===== src/rtl/delay_line_ctrl_pkg.sv =====
// ---------------------------------------------------------------------------
// delay_line_ctrl_pkg
// Shared types and defaults for the programmable delay line controller.
//   state_t       : controller FSM states (RUN, DRAIN, SWITCH)
//   MAX_DELAY_DEF : default maximum programmable delay, in cycles
//   DLY_W_DEF     : default width of a delay setting
//   DLY_RESET     : delay in force after reset
// ---------------------------------------------------------------------------
package delay_line_ctrl_pkg;

  typedef enum logic [1:0] {
    RUN    = 2'd0,
    DRAIN  = 2'd1,
    SWITCH = 2'd2
  } state_t;

  localparam int MAX_DELAY_DEF = 3;
  localparam int DLY_W_DEF     = 2;
  localparam int DLY_RESET     = 1;

endpackage


===== src/rtl/delay_line_ctrl_vstage.sv =====
// ---------------------------------------------------------------------------
// delay_vstage
// One {valid, data} register stage of the delay line.
//   clk       : clock, rising edge
//   reset     : asynchronous active-low clear of valid and data
//   clr       : synchronous clear of the valid bit (data is left alone)
//   in_valid  : incoming valid; data is loaded only while this is high
//   in_data   : incoming data word
//   out_valid : registered valid
//   out_data  : registered data (held while no valid beat arrives)
// ---------------------------------------------------------------------------
module delay_vstage #(
  parameter int DATA_WIDTH = 8
) (
  input  logic                  clk,
  input  logic                  reset,
  input  logic                  clr,
  input  logic                  in_valid,
  input  logic [DATA_WIDTH-1:0] in_data,
  output logic                  out_valid,
  output logic [DATA_WIDTH-1:0] out_data
);

  logic                  valid_reg;
  logic [DATA_WIDTH-1:0] data_reg;

  always_ff @(posedge clk or negedge reset) begin
    if (!reset) begin
      valid_reg <= 1'b0;
      data_reg  <= '0;
    end else begin
      valid_reg <= in_valid & ~clr;
      // Holding data on bubbles keeps the data path quiet; only valid moves.
      if (in_valid) begin
        data_reg <= in_data;
      end
    end
  end

  assign out_valid = valid_reg;
  assign out_data  = data_reg;

endmodule


===== src/rtl/delay_line_ctrl.sv =====
// ---------------------------------------------------------------------------
// delay_line_ctrl
// Runtime-programmable fixed-latency delay line. A valid-qualified stream is
// carried through MAX_DELAY register stages and tapped at stage
// (cur_delay-1). A delay change is applied only after the taps in use have
// drained, so no beat is lost, duplicated or reordered.
//
// Ports:
//   clk, reset           : clock / asynchronous active-low reset
//   in_valid, in_data    : input beat; accepted when in_ready is high
//   in_ready             : high in RUN (and never while reset is asserted)
//   out_valid, out_data  : output beat strobe, no backpressure
//   cfg_req, cfg_delay   : delay change request (held until ack or err)
//   cfg_ack, cfg_err     : one-cycle result pulses
//   cur_delay            : delay currently in force
//   busy                 : high while draining or switching
//
// Optional build macro DELAY_LINE_CTRL_STAT_EN adds:
//   beat_cnt   [15:0]    : saturating count of out_valid beats
//   reconf_cnt [7:0]     : wrapping count of cfg_ack pulses
// ---------------------------------------------------------------------------
module delay_line_ctrl
  import delay_line_ctrl_pkg::*;
#(
  parameter int DATA_WIDTH = 8,
  parameter int MAX_DELAY  = MAX_DELAY_DEF,
  parameter int DLY_W      = DLY_W_DEF
) (
  input  logic                  clk,
  input  logic                  reset,
  input  logic                  in_valid,
  input  logic [DATA_WIDTH-1:0] in_data,
  output logic                  in_ready,
  output logic                  out_valid,
  output logic [DATA_WIDTH-1:0] out_data,
  input  logic                  cfg_req,
  input  logic [DLY_W-1:0]      cfg_delay,
  output logic                  cfg_ack,
  output logic                  cfg_err,
  output logic [DLY_W-1:0]      cur_delay,
  output logic                  busy
`ifdef DELAY_LINE_CTRL_STAT_EN
  ,
  output logic [15:0]           beat_cnt,
  output logic [7:0]            reconf_cnt
`endif
);

  state_t               state_reg;
  logic [DLY_W-1:0]     cur_delay_reg;
  logic [DLY_W-1:0]     pend_delay_reg;
  logic                 cfg_ack_reg;
  logic                 cfg_err_reg;

  logic [MAX_DELAY-1:0] stage_valid;
  logic [DATA_WIDTH-1:0] stage_data [MAX_DELAY];
  logic [MAX_DELAY-1:0] stage_in_valid;
  logic [DATA_WIDTH-1:0] stage_in_data [MAX_DELAY];

  logic                 accept;
  logic                 stage_clr;
  logic                 window_busy;
  logic                 cfg_take;
  logic                 cfg_bad;

  // Gating with reset keeps in_ready low for the whole reset assertion even
  // though the state register already reads RUN.
  assign in_ready  = reset & (state_reg == RUN);
  assign busy      = (state_reg != RUN);
  assign accept    = in_valid & in_ready;
  assign stage_clr = (state_reg == SWITCH);
  assign cfg_ack   = cfg_ack_reg;
  assign cfg_err   = cfg_err_reg;
  assign cur_delay = cur_delay_reg;

  // A requester still holds cfg_req during the result pulse; ignoring it for
  // that cycle keeps results from repeating back to back.
  assign cfg_take = cfg_req & ~cfg_ack_reg & ~cfg_err_reg;
  assign cfg_bad  = (cfg_delay == '0) || (int'(cfg_delay) > MAX_DELAY);

  // ---------------------------------------------------------------- stages
  generate
    for (genvar gi = 0; gi < MAX_DELAY; gi++) begin : g_stage
      if (gi == 0) begin : g_head
        assign stage_in_valid[gi] = accept;
        assign stage_in_data[gi]  = in_data;
      end else begin : g_body
        assign stage_in_valid[gi] = stage_valid[gi-1];
        assign stage_in_data[gi]  = stage_data[gi-1];
      end

      delay_vstage #(
        .DATA_WIDTH(DATA_WIDTH)
      ) u_stage (
        .clk      (clk),
        .reset    (reset),
        .clr      (stage_clr),
        .in_valid (stage_in_valid[gi]),
        .in_data  (stage_in_data[gi]),
        .out_valid(stage_valid[gi]),
        .out_data (stage_data[gi])
      );
    end
  endgenerate

  // Only stages 0..cur_delay-1 can still produce an output; deeper stages
  // hold beats that already exited and are wiped in SWITCH.
  always_comb begin
    window_busy = 1'b0;
    for (int k = 0; k < MAX_DELAY; k++) begin
      if ((k < int'(cur_delay_reg)) && stage_valid[k]) begin
        window_busy = 1'b1;
      end
    end
  end

  // Output tap at stage cur_delay-1.
  always_comb begin
    out_valid = 1'b0;
    out_data  = '0;
    for (int k = 0; k < MAX_DELAY; k++) begin
      if (cur_delay_reg == DLY_W'(k + 1)) begin
        out_valid = stage_valid[k];
        out_data  = stage_data[k];
      end
    end
  end

  // ------------------------------------------------------------------- FSM
  always_ff @(posedge clk or negedge reset) begin
    if (!reset) begin
      state_reg      <= RUN;
      cur_delay_reg  <= DLY_W'(DLY_RESET);
      pend_delay_reg <= DLY_W'(DLY_RESET);
      cfg_ack_reg    <= 1'b0;
      cfg_err_reg    <= 1'b0;
    end else begin
      cfg_ack_reg <= 1'b0;
      cfg_err_reg <= 1'b0;
      case (state_reg)
        RUN: begin
          if (cfg_take) begin
            if (cfg_bad) begin
              cfg_err_reg <= 1'b1;
            end else if (cfg_delay == cur_delay_reg) begin
              cfg_ack_reg <= 1'b1;
            end else begin
              pend_delay_reg <= cfg_delay;
              state_reg      <= DRAIN;
            end
          end
        end
        DRAIN: begin
          if (!window_busy) begin
            state_reg <= SWITCH;
          end
        end
        SWITCH: begin
          cur_delay_reg <= pend_delay_reg;
          cfg_ack_reg   <= 1'b1;
          state_reg     <= RUN;
        end
        default: begin
          state_reg <= RUN;
        end
      endcase
    end
  end

`ifdef DELAY_LINE_CTRL_STAT_EN
  logic [15:0] beat_cnt_reg;
  logic [7:0]  reconf_cnt_reg;

  always_ff @(posedge clk or negedge reset) begin
    if (!reset) begin
      beat_cnt_reg   <= '0;
      reconf_cnt_reg <= '0;
    end else begin
      if (out_valid && (beat_cnt_reg != 16'hFFFF)) begin
        beat_cnt_reg <= beat_cnt_reg + 16'd1;
      end
      if (cfg_ack_reg) begin
        reconf_cnt_reg <= reconf_cnt_reg + 8'd1;
      end
    end
  end

  assign beat_cnt   = beat_cnt_reg;
  assign reconf_cnt = reconf_cnt_reg;
`endif

endmodule


===== config.mk =====
export PLATFORM = ihp-sg13g2
export DESIGN_NAME = delay_line_ctrl
export DESIGN_NICKNAME = d
export VERILOG_FILES = /design/src/rtl/delay_line_ctrl_pkg.sv /design/src/rtl/delay_line_ctrl_vstage.sv /design/src/rtl/delay_line_ctrl.sv
export SDC_FILE = /design/constraint.sdc
export NUM_CORES = 1
export LEC_CHECK = 0
export BUFFER_PORTS_ARGS = -buffer_cell sg13g2_buf_2
export CAP_MARGIN = 10
export CELL_PAD_IN_SITES_DETAIL_PLACEMENT = 0
export CELL_PAD_IN_SITES_GLOBAL_PLACEMENT = 2
export CORE_AREA = 24 24 110 113
export CTS_CLUSTER_DIAMETER = 200
export DETAILED_ROUTE_END_ITERATION = 16
export DIE_AREA = 0 0 134 137
export MAX_ROUTING_LAYER = Metal4
export PLACE_DENSITY = 0.92
export RECOVER_POWER = 100
export SLEW_MARGIN = 20
export SYNTH_ARGS = -nofsm -noshare
export SYNTH_HDL_FRONTEND = slang
export SYNTH_HIERARCHICAL = 1
export SYNTH_SLANG_ARGS = --single-unit

===== constraint.sdc =====
create_clock -name clk -period 1.28 [get_ports clk]
set_input_delay 0.128 -clock clk [delete_from_list [all_inputs] [get_ports clk]]
set_output_delay 0.128 -clock clk [all_outputs]
set_load 0.1 [all_outputs]

==> Yosys cells after proc, flatten, opt, wreduce, memory -nomap -nowiden <==
Index checks and enable logic that the tools add are counted.
{ "word_totals": {"regBits": 35, "latchBits": 0, "ram_bits": 0, "romBits": 0, "inputBits": 14, "out_inout_bits": 15, "wordCells": 65, "n_memories": 0} }
{ "classes": {"add_sub_neg": 0, "mul": 0, "div": 0, "magnitude_cmp": 3, "eq_ne": 10, "shifts": 0, "n_mux": 21, "bitwise": 12, "reduce_logical": 8} }
{ "op_table": {"columns": ["cell", "n"], "rows": [
  ["8-bit two-way mux", 3],
  ["1-bit two-way mux", 12],
  ["2-bit two-way mux", 4],
  ["2-bit != test (second input constant)", 4],
  ["4-bit AND reduction", 2],
  ["1-bit AND", 7],
  ["2-bit equality test (second input constant)", 3],
  ["1-bit inverter", 5],
  ["2-bit by 1-bit equality test with 1-bit output (second input constant)", 2],
  ["2-bit logical NOT", 2],
  ["1-bit by 2-bit less-than comparator with 1-bit output (first input constant)", 2],
  ["2-bit case mux with 2 select lines", 1],
  ["1-bit logical AND", 3],
  ["2-bit equality test", 1],
  ["2-bit less-than comparator (first input constant)", 1],
  ["1-bit case mux with 2 select lines", 1],
  ["2-bit nonzero test", 1]
]} }

==> Depth between registers and ports, before layout <==
Gate-level depths: netlist (run 1).
{ "logic_depth": {"word_depth": 7, "depth_mapped": 5, "mapped_depth_nobuf": 4} }

==> Hierarchy <==
The synthesis (run 1) kept the hierarchy.
{ "modules_own_cells": {"columns": ["mod", "n_inst", "cells_each", "area_each_um2", "seq_area_each_um2"], "rows": [
  ["delay_vstage", 3, 19, 640.5, 440.9],
  ["delay_line_ctrl", 1, 84, 1070.5, 391.9]
]} }

==> Worst setup path after synthesis (run 1) <==
OpenSTA, ideal clock, no wires.
{ "synth_timing": {"path_kind": "register -> output", "from": "register cur_delay_reg[1] (netlist: cur_delay[1])", "to": "output out_data[0]", "arrival_ps": 1554, "t_required_ps": 1152, "setup_slack_ps": -402, "path_stages_with_launch": 4, "path_buffers": 1, "path_cell_list": "dfrbpq_1 > buf_1 > a21oi_1 > o21ai_1"} }
{ "synth_between": {"elab_chain_cells": 4, "elab_cells_between_ends": 6, "cone_classes": "eq/ne: 3; mux: 3"} }
{ "synth_rtl": {"columns": ["element", "line_no", "text"], "rows": [
  ["from (decl)", "delay_line_ctrl.sv:50", "logic [DLY_W-1:0] cur_delay_reg;"],
  ["from (signal assigned)", "delay_line_ctrl.sv:133", "cur_delay_reg <= DLY_W'(DLY_RESET);"],
  ["from (signal assigned)", "delay_line_ctrl.sv:159", "cur_delay_reg <= pend_delay_reg;"],
  ["2-bit by 1-bit equality test with 1-bit output", "delay_line_ctrl.sv:122", "if (cur_delay_reg == DLY_W'(k + 1)) begin"],
  ["8-bit two-way mux (2 in a row)", "delay_line_ctrl.sv:122", null],
  ["8-bit two-way mux (*)", "delay_line_ctrl.sv:122", null],
  ["to (decl)", "delay_line_ctrl.sv:35", "output logic [DATA_WIDTH-1:0] out_data,"]
]} }
Every way passes the cells marked *; elsewhere a longest branch is shown, timed or not.

==> Worst setup path after layout (run 1) <==
{ "layout_timing": {"from": "register cur_delay_reg[1] (netlist: cur_delay[1])", "to": "output out_data[1]"} }
The elaborated chain is that of the path after synthesis.

==> run metrics, run 1 <==
syn nets=between 150 and 200; CP arrival=1040 ps; core footprint=roughly 0.0071 mm^2; drt via density=roughly 5.7; GR Util All Layers=between 5 and 6%; Port Buf Inserts=28; clock buffer depth=2; H-tree Lvls=3; minimum clock period=~1200 ps; HPWL reported at the end of detailed placement=3753 um; DIE AREA=~0.018 mm^2; GPL Wtd Cong=~0.6; simple-gate share of the synthesized area=11.28%; Final period util=about nine tenths; worst r2r src=state_reg[1]; first-pass GRT wire length=between 7000 and 8000 um; peak supply drop=approximately 0.0075 V; via count=~1100; RR Endpoint=g_stage[0].u_stage/out_data[3]; max-fanout violation count=0; RSZ-0062 raised after global routing=false; # IOs=29; sequential share of power=between 40% and 50%; Worst setup SP type=flop; clock sink count=35; drt wl/cell=between 20 and 30 um; Setup CP Type=flop to output pin; Seq cells post-synth=35; sequential area share after synthesis=57.31%; Clock Power Share=a little over a tenth; largest family of logic cells by synthesized area=multiplexers; synthesized area per cell=between 20 and 25 um^2; fraction of layout cells with a size suffix above 1=roughly a fifth; # rows=22; Worst Tran Pin Value=approximately 430 ps; max cap viols=0; DP Worst Slack=209.1 ps; # hold bufs at CTS=0; Clk Tree Root Cell=buf_4; Routed Antenna Nets=0; most frequent cells in the layout=dfrbpq_1, mux2_1, buf_1; initial core utilization=a little over two fifths; skew final=around 5 ps; CTS tree=built; Post-CTS Repair Setup Buffers=0; Combinational Power Share=roughly 43%; Final WS setup=110.8 ps; power per standard cell area=~1500 mW/mm^2; Total Power=between 5 and 6 mW; CP max FO=8; final slew viol count=0; DP Area=about 0.0032 mm^2; Setup crit end kind=output pin; diode count=0; FF-to-FF setup slack=between 150 and 200 ps; Final Routed Wirelength=roughly 4900 um; Pre-antenna DRT Iters=4; max_slew headroom=82.79%; most common cell after layout, fill and taps aside=dfrbpq_1; # setup viols final=0; Worst-Skew Late Latency=between 200 and 250 ps; final net count=slightly above 200; Metal2 WL=about 2900 um; die span in y=between 100 and 150 um; complex-gate fraction of the synthesized area=~8%; largest net degree at the start of global routing=9; DR WL Metal3=a little under 2000 um; Worst-path clk slew=40 ps; worst min path class=input pin to flop; LEAKAGE=251.9 nW; mux cell area share after synthesis=roughly 15%; Largest register FFs=24; total CTS buffers=9; Overflow after GRT=0; Synth Cell Area=approximately 0.003 mm^2; internal power=between 3 and 4 mW; Ys Warns=6; maximum clock rate=approximately 0.86 GHz; XOR/XNOR Fraction of Synth Area=less than 1%; Switching Share=a little under two fifths; status=finished, final reports clean; Cell variety after synth=21; DR iter-0 viols=58; vias in the first global route=1198; Hold Path Depth=2; drt drc=0; synthesized netlist cell count=about 140; Die Wd=about 130 um; number of antenna violations at the first check in global routing=0; Psw=a little under 2 mW; tap cells=0; routed wire length on Metal4=around 37 um; Final Cell Area=roughly 0.0034 mm^2; cells on worst reg2reg path=5; Hold Vio Cnt, Final=0; area growth from synthesis to layout=13.28%; worst-case hold path end point=g_stage[0].u_stage/out_data[7]; CTS resizes=0; Hold Crit Start=in_data[7]; Worst EP required=between 1000 and 1500 ps
critical path, cell delays in order, from the launching register on:
cell and delay [ps]:
dfrbpq_2 220, buf_2 130, buf_1 100, nor2b_1 60, a21oi_1 40, o21ai_1 90, buf_4 190
cells in the mapped netlist:
cell / n / area share (%)
inv_1: 8 / 1.5
nand3_1: 10 / 3.0
nor3_1: 2 / 0.61
mux2_1: 25 / 15
dfrbpq_1: 35 / 57
nor2b_1: 14 / 4.2
or3_1: 1 / 0.42
buf_2: 3 / 0.91
nor2_2: 1 / 0.36
xnor2_1: 1 / 0.49
a21oi_1: 11 / 3.3
xor2_1: 1 / 0.49
and2_1: 2 / 0.61
buf_16: 3 / 4.5
buf_1: 2 / 0.49
o21ai_1: 15 / 4.5
nand3b_1: 1 / 0.42
nand2b_1: 1 / 0.30
nand2_1: 1 / 0.24
or2_1: 1 / 0.30
nor2_1: 3 / 0.73
how the worst max path moves through the flow:
stage,end,startpoint,depth (start not counted)
floorplan,out_data[0],cur_delay[1],4
global placement,g_stage[1].u_stage/out_data[1],reset,4
detailed placement,g_stage[2].u_stage/out_data[1],reset,4
CTS,out_data[0],cur_delay[0],4
global route,g_stage[0].u_stage/out_data[3],state_reg[1],5
finish,out_data[1],cur_delay[1],6
power by group through the flow:
stage	combinational [mW]	clock, mW	sequential, mW
floorplan	1.78	0	2.47
global placement	2.18	0	2.44
detailed placement	2.20	0	2.45
CTS	2.22	0.556	2.44
global route	2.36	0.603	2.49
finish	2.21	0.539	2.43
cell type report:
class,count,area (um^2)
inverter,8,43.55
multi-input combinational,90,1052
clock buffer,11,145.2
sequential,35,1716
fill,422,3756
clock inverter,5,27.22
timing repair buffer,44,404.6
stage by stage:
stage               utilization (%)  hold WS (ps)  instances  TNS (ps)
floorplan                         -         225.0        141     -1298
global placement              44.82         272.1        177         0
detailed placement            44.82         272.8        177         0
CTS                           47.23         93.26        193         0
global route                  47.44         79.55        193         0
finish                        47.44         95.66        193         0
logic make-up (layout without fill, tap and decap cells):
family                 count (synthesis)  in the layout
flip-flops                            35             35
XOR/XNOR                               2              2
AO/OA/AOI/OAI                         26             26
AND/OR/NAND/NOR                       37             37
buffers and inverters                 16             68
multiplexers                          25             25
routing by layer:
| metal | share of wire (%) | track usage (%) |
|---|---|---|
| Metal5 | 0 | - |
| Metal4 | 0.76 | 0.09761 |
| Metal3 | 40 | 5.786 |
| Metal2 | 59 | 9.785 |
No activity file was read; power rests on OpenSTA's default activity.
==> run 2, diff against run 1 <==
--- a/config.mk
+++ b/config.mk
@@ -14,7 +14,7 @@
 export DETAILED_ROUTE_END_ITERATION = 16
 export DIE_AREA = 0 0 134 137
 export MAX_ROUTING_LAYER = Metal4
-export PLACE_DENSITY = 0.92
+export PLACE_DENSITY = 0.89
 export RECOVER_POWER = 100
 export SLEW_MARGIN = 20
 export SYNTH_ARGS = -nofsm -noshare
==> run metrics, run 2 (synthesis results as in run 1) <==
clock sink count=35; Crit path top cell by count=buf_4; worst min path class=input pin to flop; Worst-Skew Late Latency=around 220 ps; Fillers=~420; Clk Tree Root Cell=buf_4; max cap viols=0; GR Util All Layers=5.597%; crit path cell chain=buf_4 -> buf_2 -> a21oi_1 -> o21ai_1 -> buf_4; CP max FO=8; area growth from synthesis to layout=16.43%; Worst Tran Pin Value=between 400 and 500 ps; vias in the first global route=1246; total CTS buffers=9; CTS tree=built; DP Area=approximately 0.0034 mm^2; CP peak stage delay=between 200 and 250 ps; peak supply drop=a little over 0.006 V; max_slew headroom=83.14%; worst-case hold path end point=g_stage[0].u_stage/out_data[0]; # rows=22; Worst EP required=1150 ps; DR iter-0 viols=63; maximum clock rate=~0.84 GHz; RSZ-0062 raised after global routing=false; diode count=0; Hold Vio Cnt, Final=0; FF-to-FF setup slack=approximately 130 ps; Final WS setup=around 89 ps; # IOs=29; RR Endpoint=g_stage[0].u_stage/out_data[7]; first-pass GRT wire length=just over 8000 um; initial core utilization=a little over two fifths; clock buffer depth=2; CP arrival=1060 ps; GPL Wtd Cong=approximately 0.6; Setup crit end kind=output pin; slowest cell on the critical path=dfrbpq_2; Final Cell Area=~0.0035 mm^2; Final Routed Wirelength=a little over 5000 um; final setup TNS=0 ps; Hold Path Depth=2; largest net degree at the start of global routing=9; cell family with most CP delay=buffers and inverters; DP Worst Slack=254.5 ps; CP Buf/Inv Count=3; Port Buf Inserts=28; WP depth=5; drt drc=0; status=finished, final reports clean; via count=1124; Setup CP Type=flop to output pin; Die Wd=approximately 130 um; final slew viol count=0; DIE AREA=~0.018 mm^2; number of antenna violations at the first check in global routing=0; power per standard cell area=around 1600 mW/mm^2; drt via density=between 5 and 6; Pre-antenna DRT Iters=4; Largest register FFs=24; core footprint=between 0.007 and 0.008 mm^2; # setup viols final=0; skew final=between 5 and 6 ps; LEAKAGE=around 250 nW; Overflow after GRT=0; drt wl/cell=approximately 27 um; most frequent cells in the layout=dfrbpq_1, mux2_1, buf_2; final net count=roughly 200; Final period util=roughly 93%; Worst setup SP type=flop; Worst-path clk slew=40 ps; worst r2r src=state_reg[0]; Routed Antenna Nets=0; die span in y=137 um; HPWL reported at the end of detailed placement=slightly above 4000 um; Hold Crit Start=in_data[0]; most common cell after layout, fill and taps aside=dfrbpq_1; max-fanout violation count=0; tap cells=0; minimum clock period=roughly 1200 ps; cells on worst reg2reg path=5; H-tree Lvls=3; fraction of layout cells with a size suffix above 1=19.37%
[run 2: cell types whose count changed in the layout (fill, tap and decap cells not counted), sizes merged]
cell  previous run  this run
buf             55        53
[run 2: cell type report]
cell class / count / area, um^2 / area share, %
clock inverters: 5 / 27.22 / 0.7812
clock buffers: 9 / 130.6 / 3.750
repair buffers: 44 / 513.5 / 14.74
multi-input cells: 90 / 1052 / 30.21
flip-flops and latches: 35 / 1716 / 49.27
inverters: 8 / 43.55 / 1.250
[run 2: per-layer routing]
layer	vias to the layer above	routed length (um)	global-route usage [%]	share of wire, %
Metal5	-	0	-	0
Metal4	0	51	0	0.99
Metal3	10	2192	6.273	43
Metal2	506	2912	10.35	56
Metal1	608	-	-	-
[run 2: worst max path at each step]
stage | from | endpoint
3_5_place_dp | state_reg[1] | g_stage[0].u_stage/out_data[7]
5_1_grt | cur_delay[1] | out_data[2]
2_1_floorplan | cur_delay[1] | out_data[0]
4_1_cts | cur_delay[1] | out_data[2]
6_report | cur_delay[1] | out_data[0]
3_3_place_gp | cur_delay[1] | out_data[0]
[run 2: worst register-to-register path: stages, from the launching register on]
cell	delay (ps)
dfrbpq_1	210
nor2_1	140
and2_1	130
and2_1	170
buf_1	180
mux2_1	190
[run 2: what timing repair did]
item | in CTS | in global routing
setup buffers | 0 | 0
endpoints found under the setup margin | 0 | 5
hold buffers | 0 | 0
resized for setup | 0 | 3
[run 2: report_power, final]
group | total, mW | switching, mW | internal, mW
Combinational | 2.53 | 1.55 | 0.978
Sequential | 2.43 | 0.249 | 2.18
Clock | 0.515 | 0.246 | 0.269
[run 2: per-stage QoR]
step                total power [mW]  utilization, %  hold slack [ps]  cells
global placement               5.030           47.08            271.9    177
detailed placement             5.087           47.08            273.2    177
finish                         5.470           48.76            102.6    191
CTS                            5.616           49.29            89.97    191
global route                   5.731           48.76            88.08    191
floorplan                      4.249               -            225.0    141
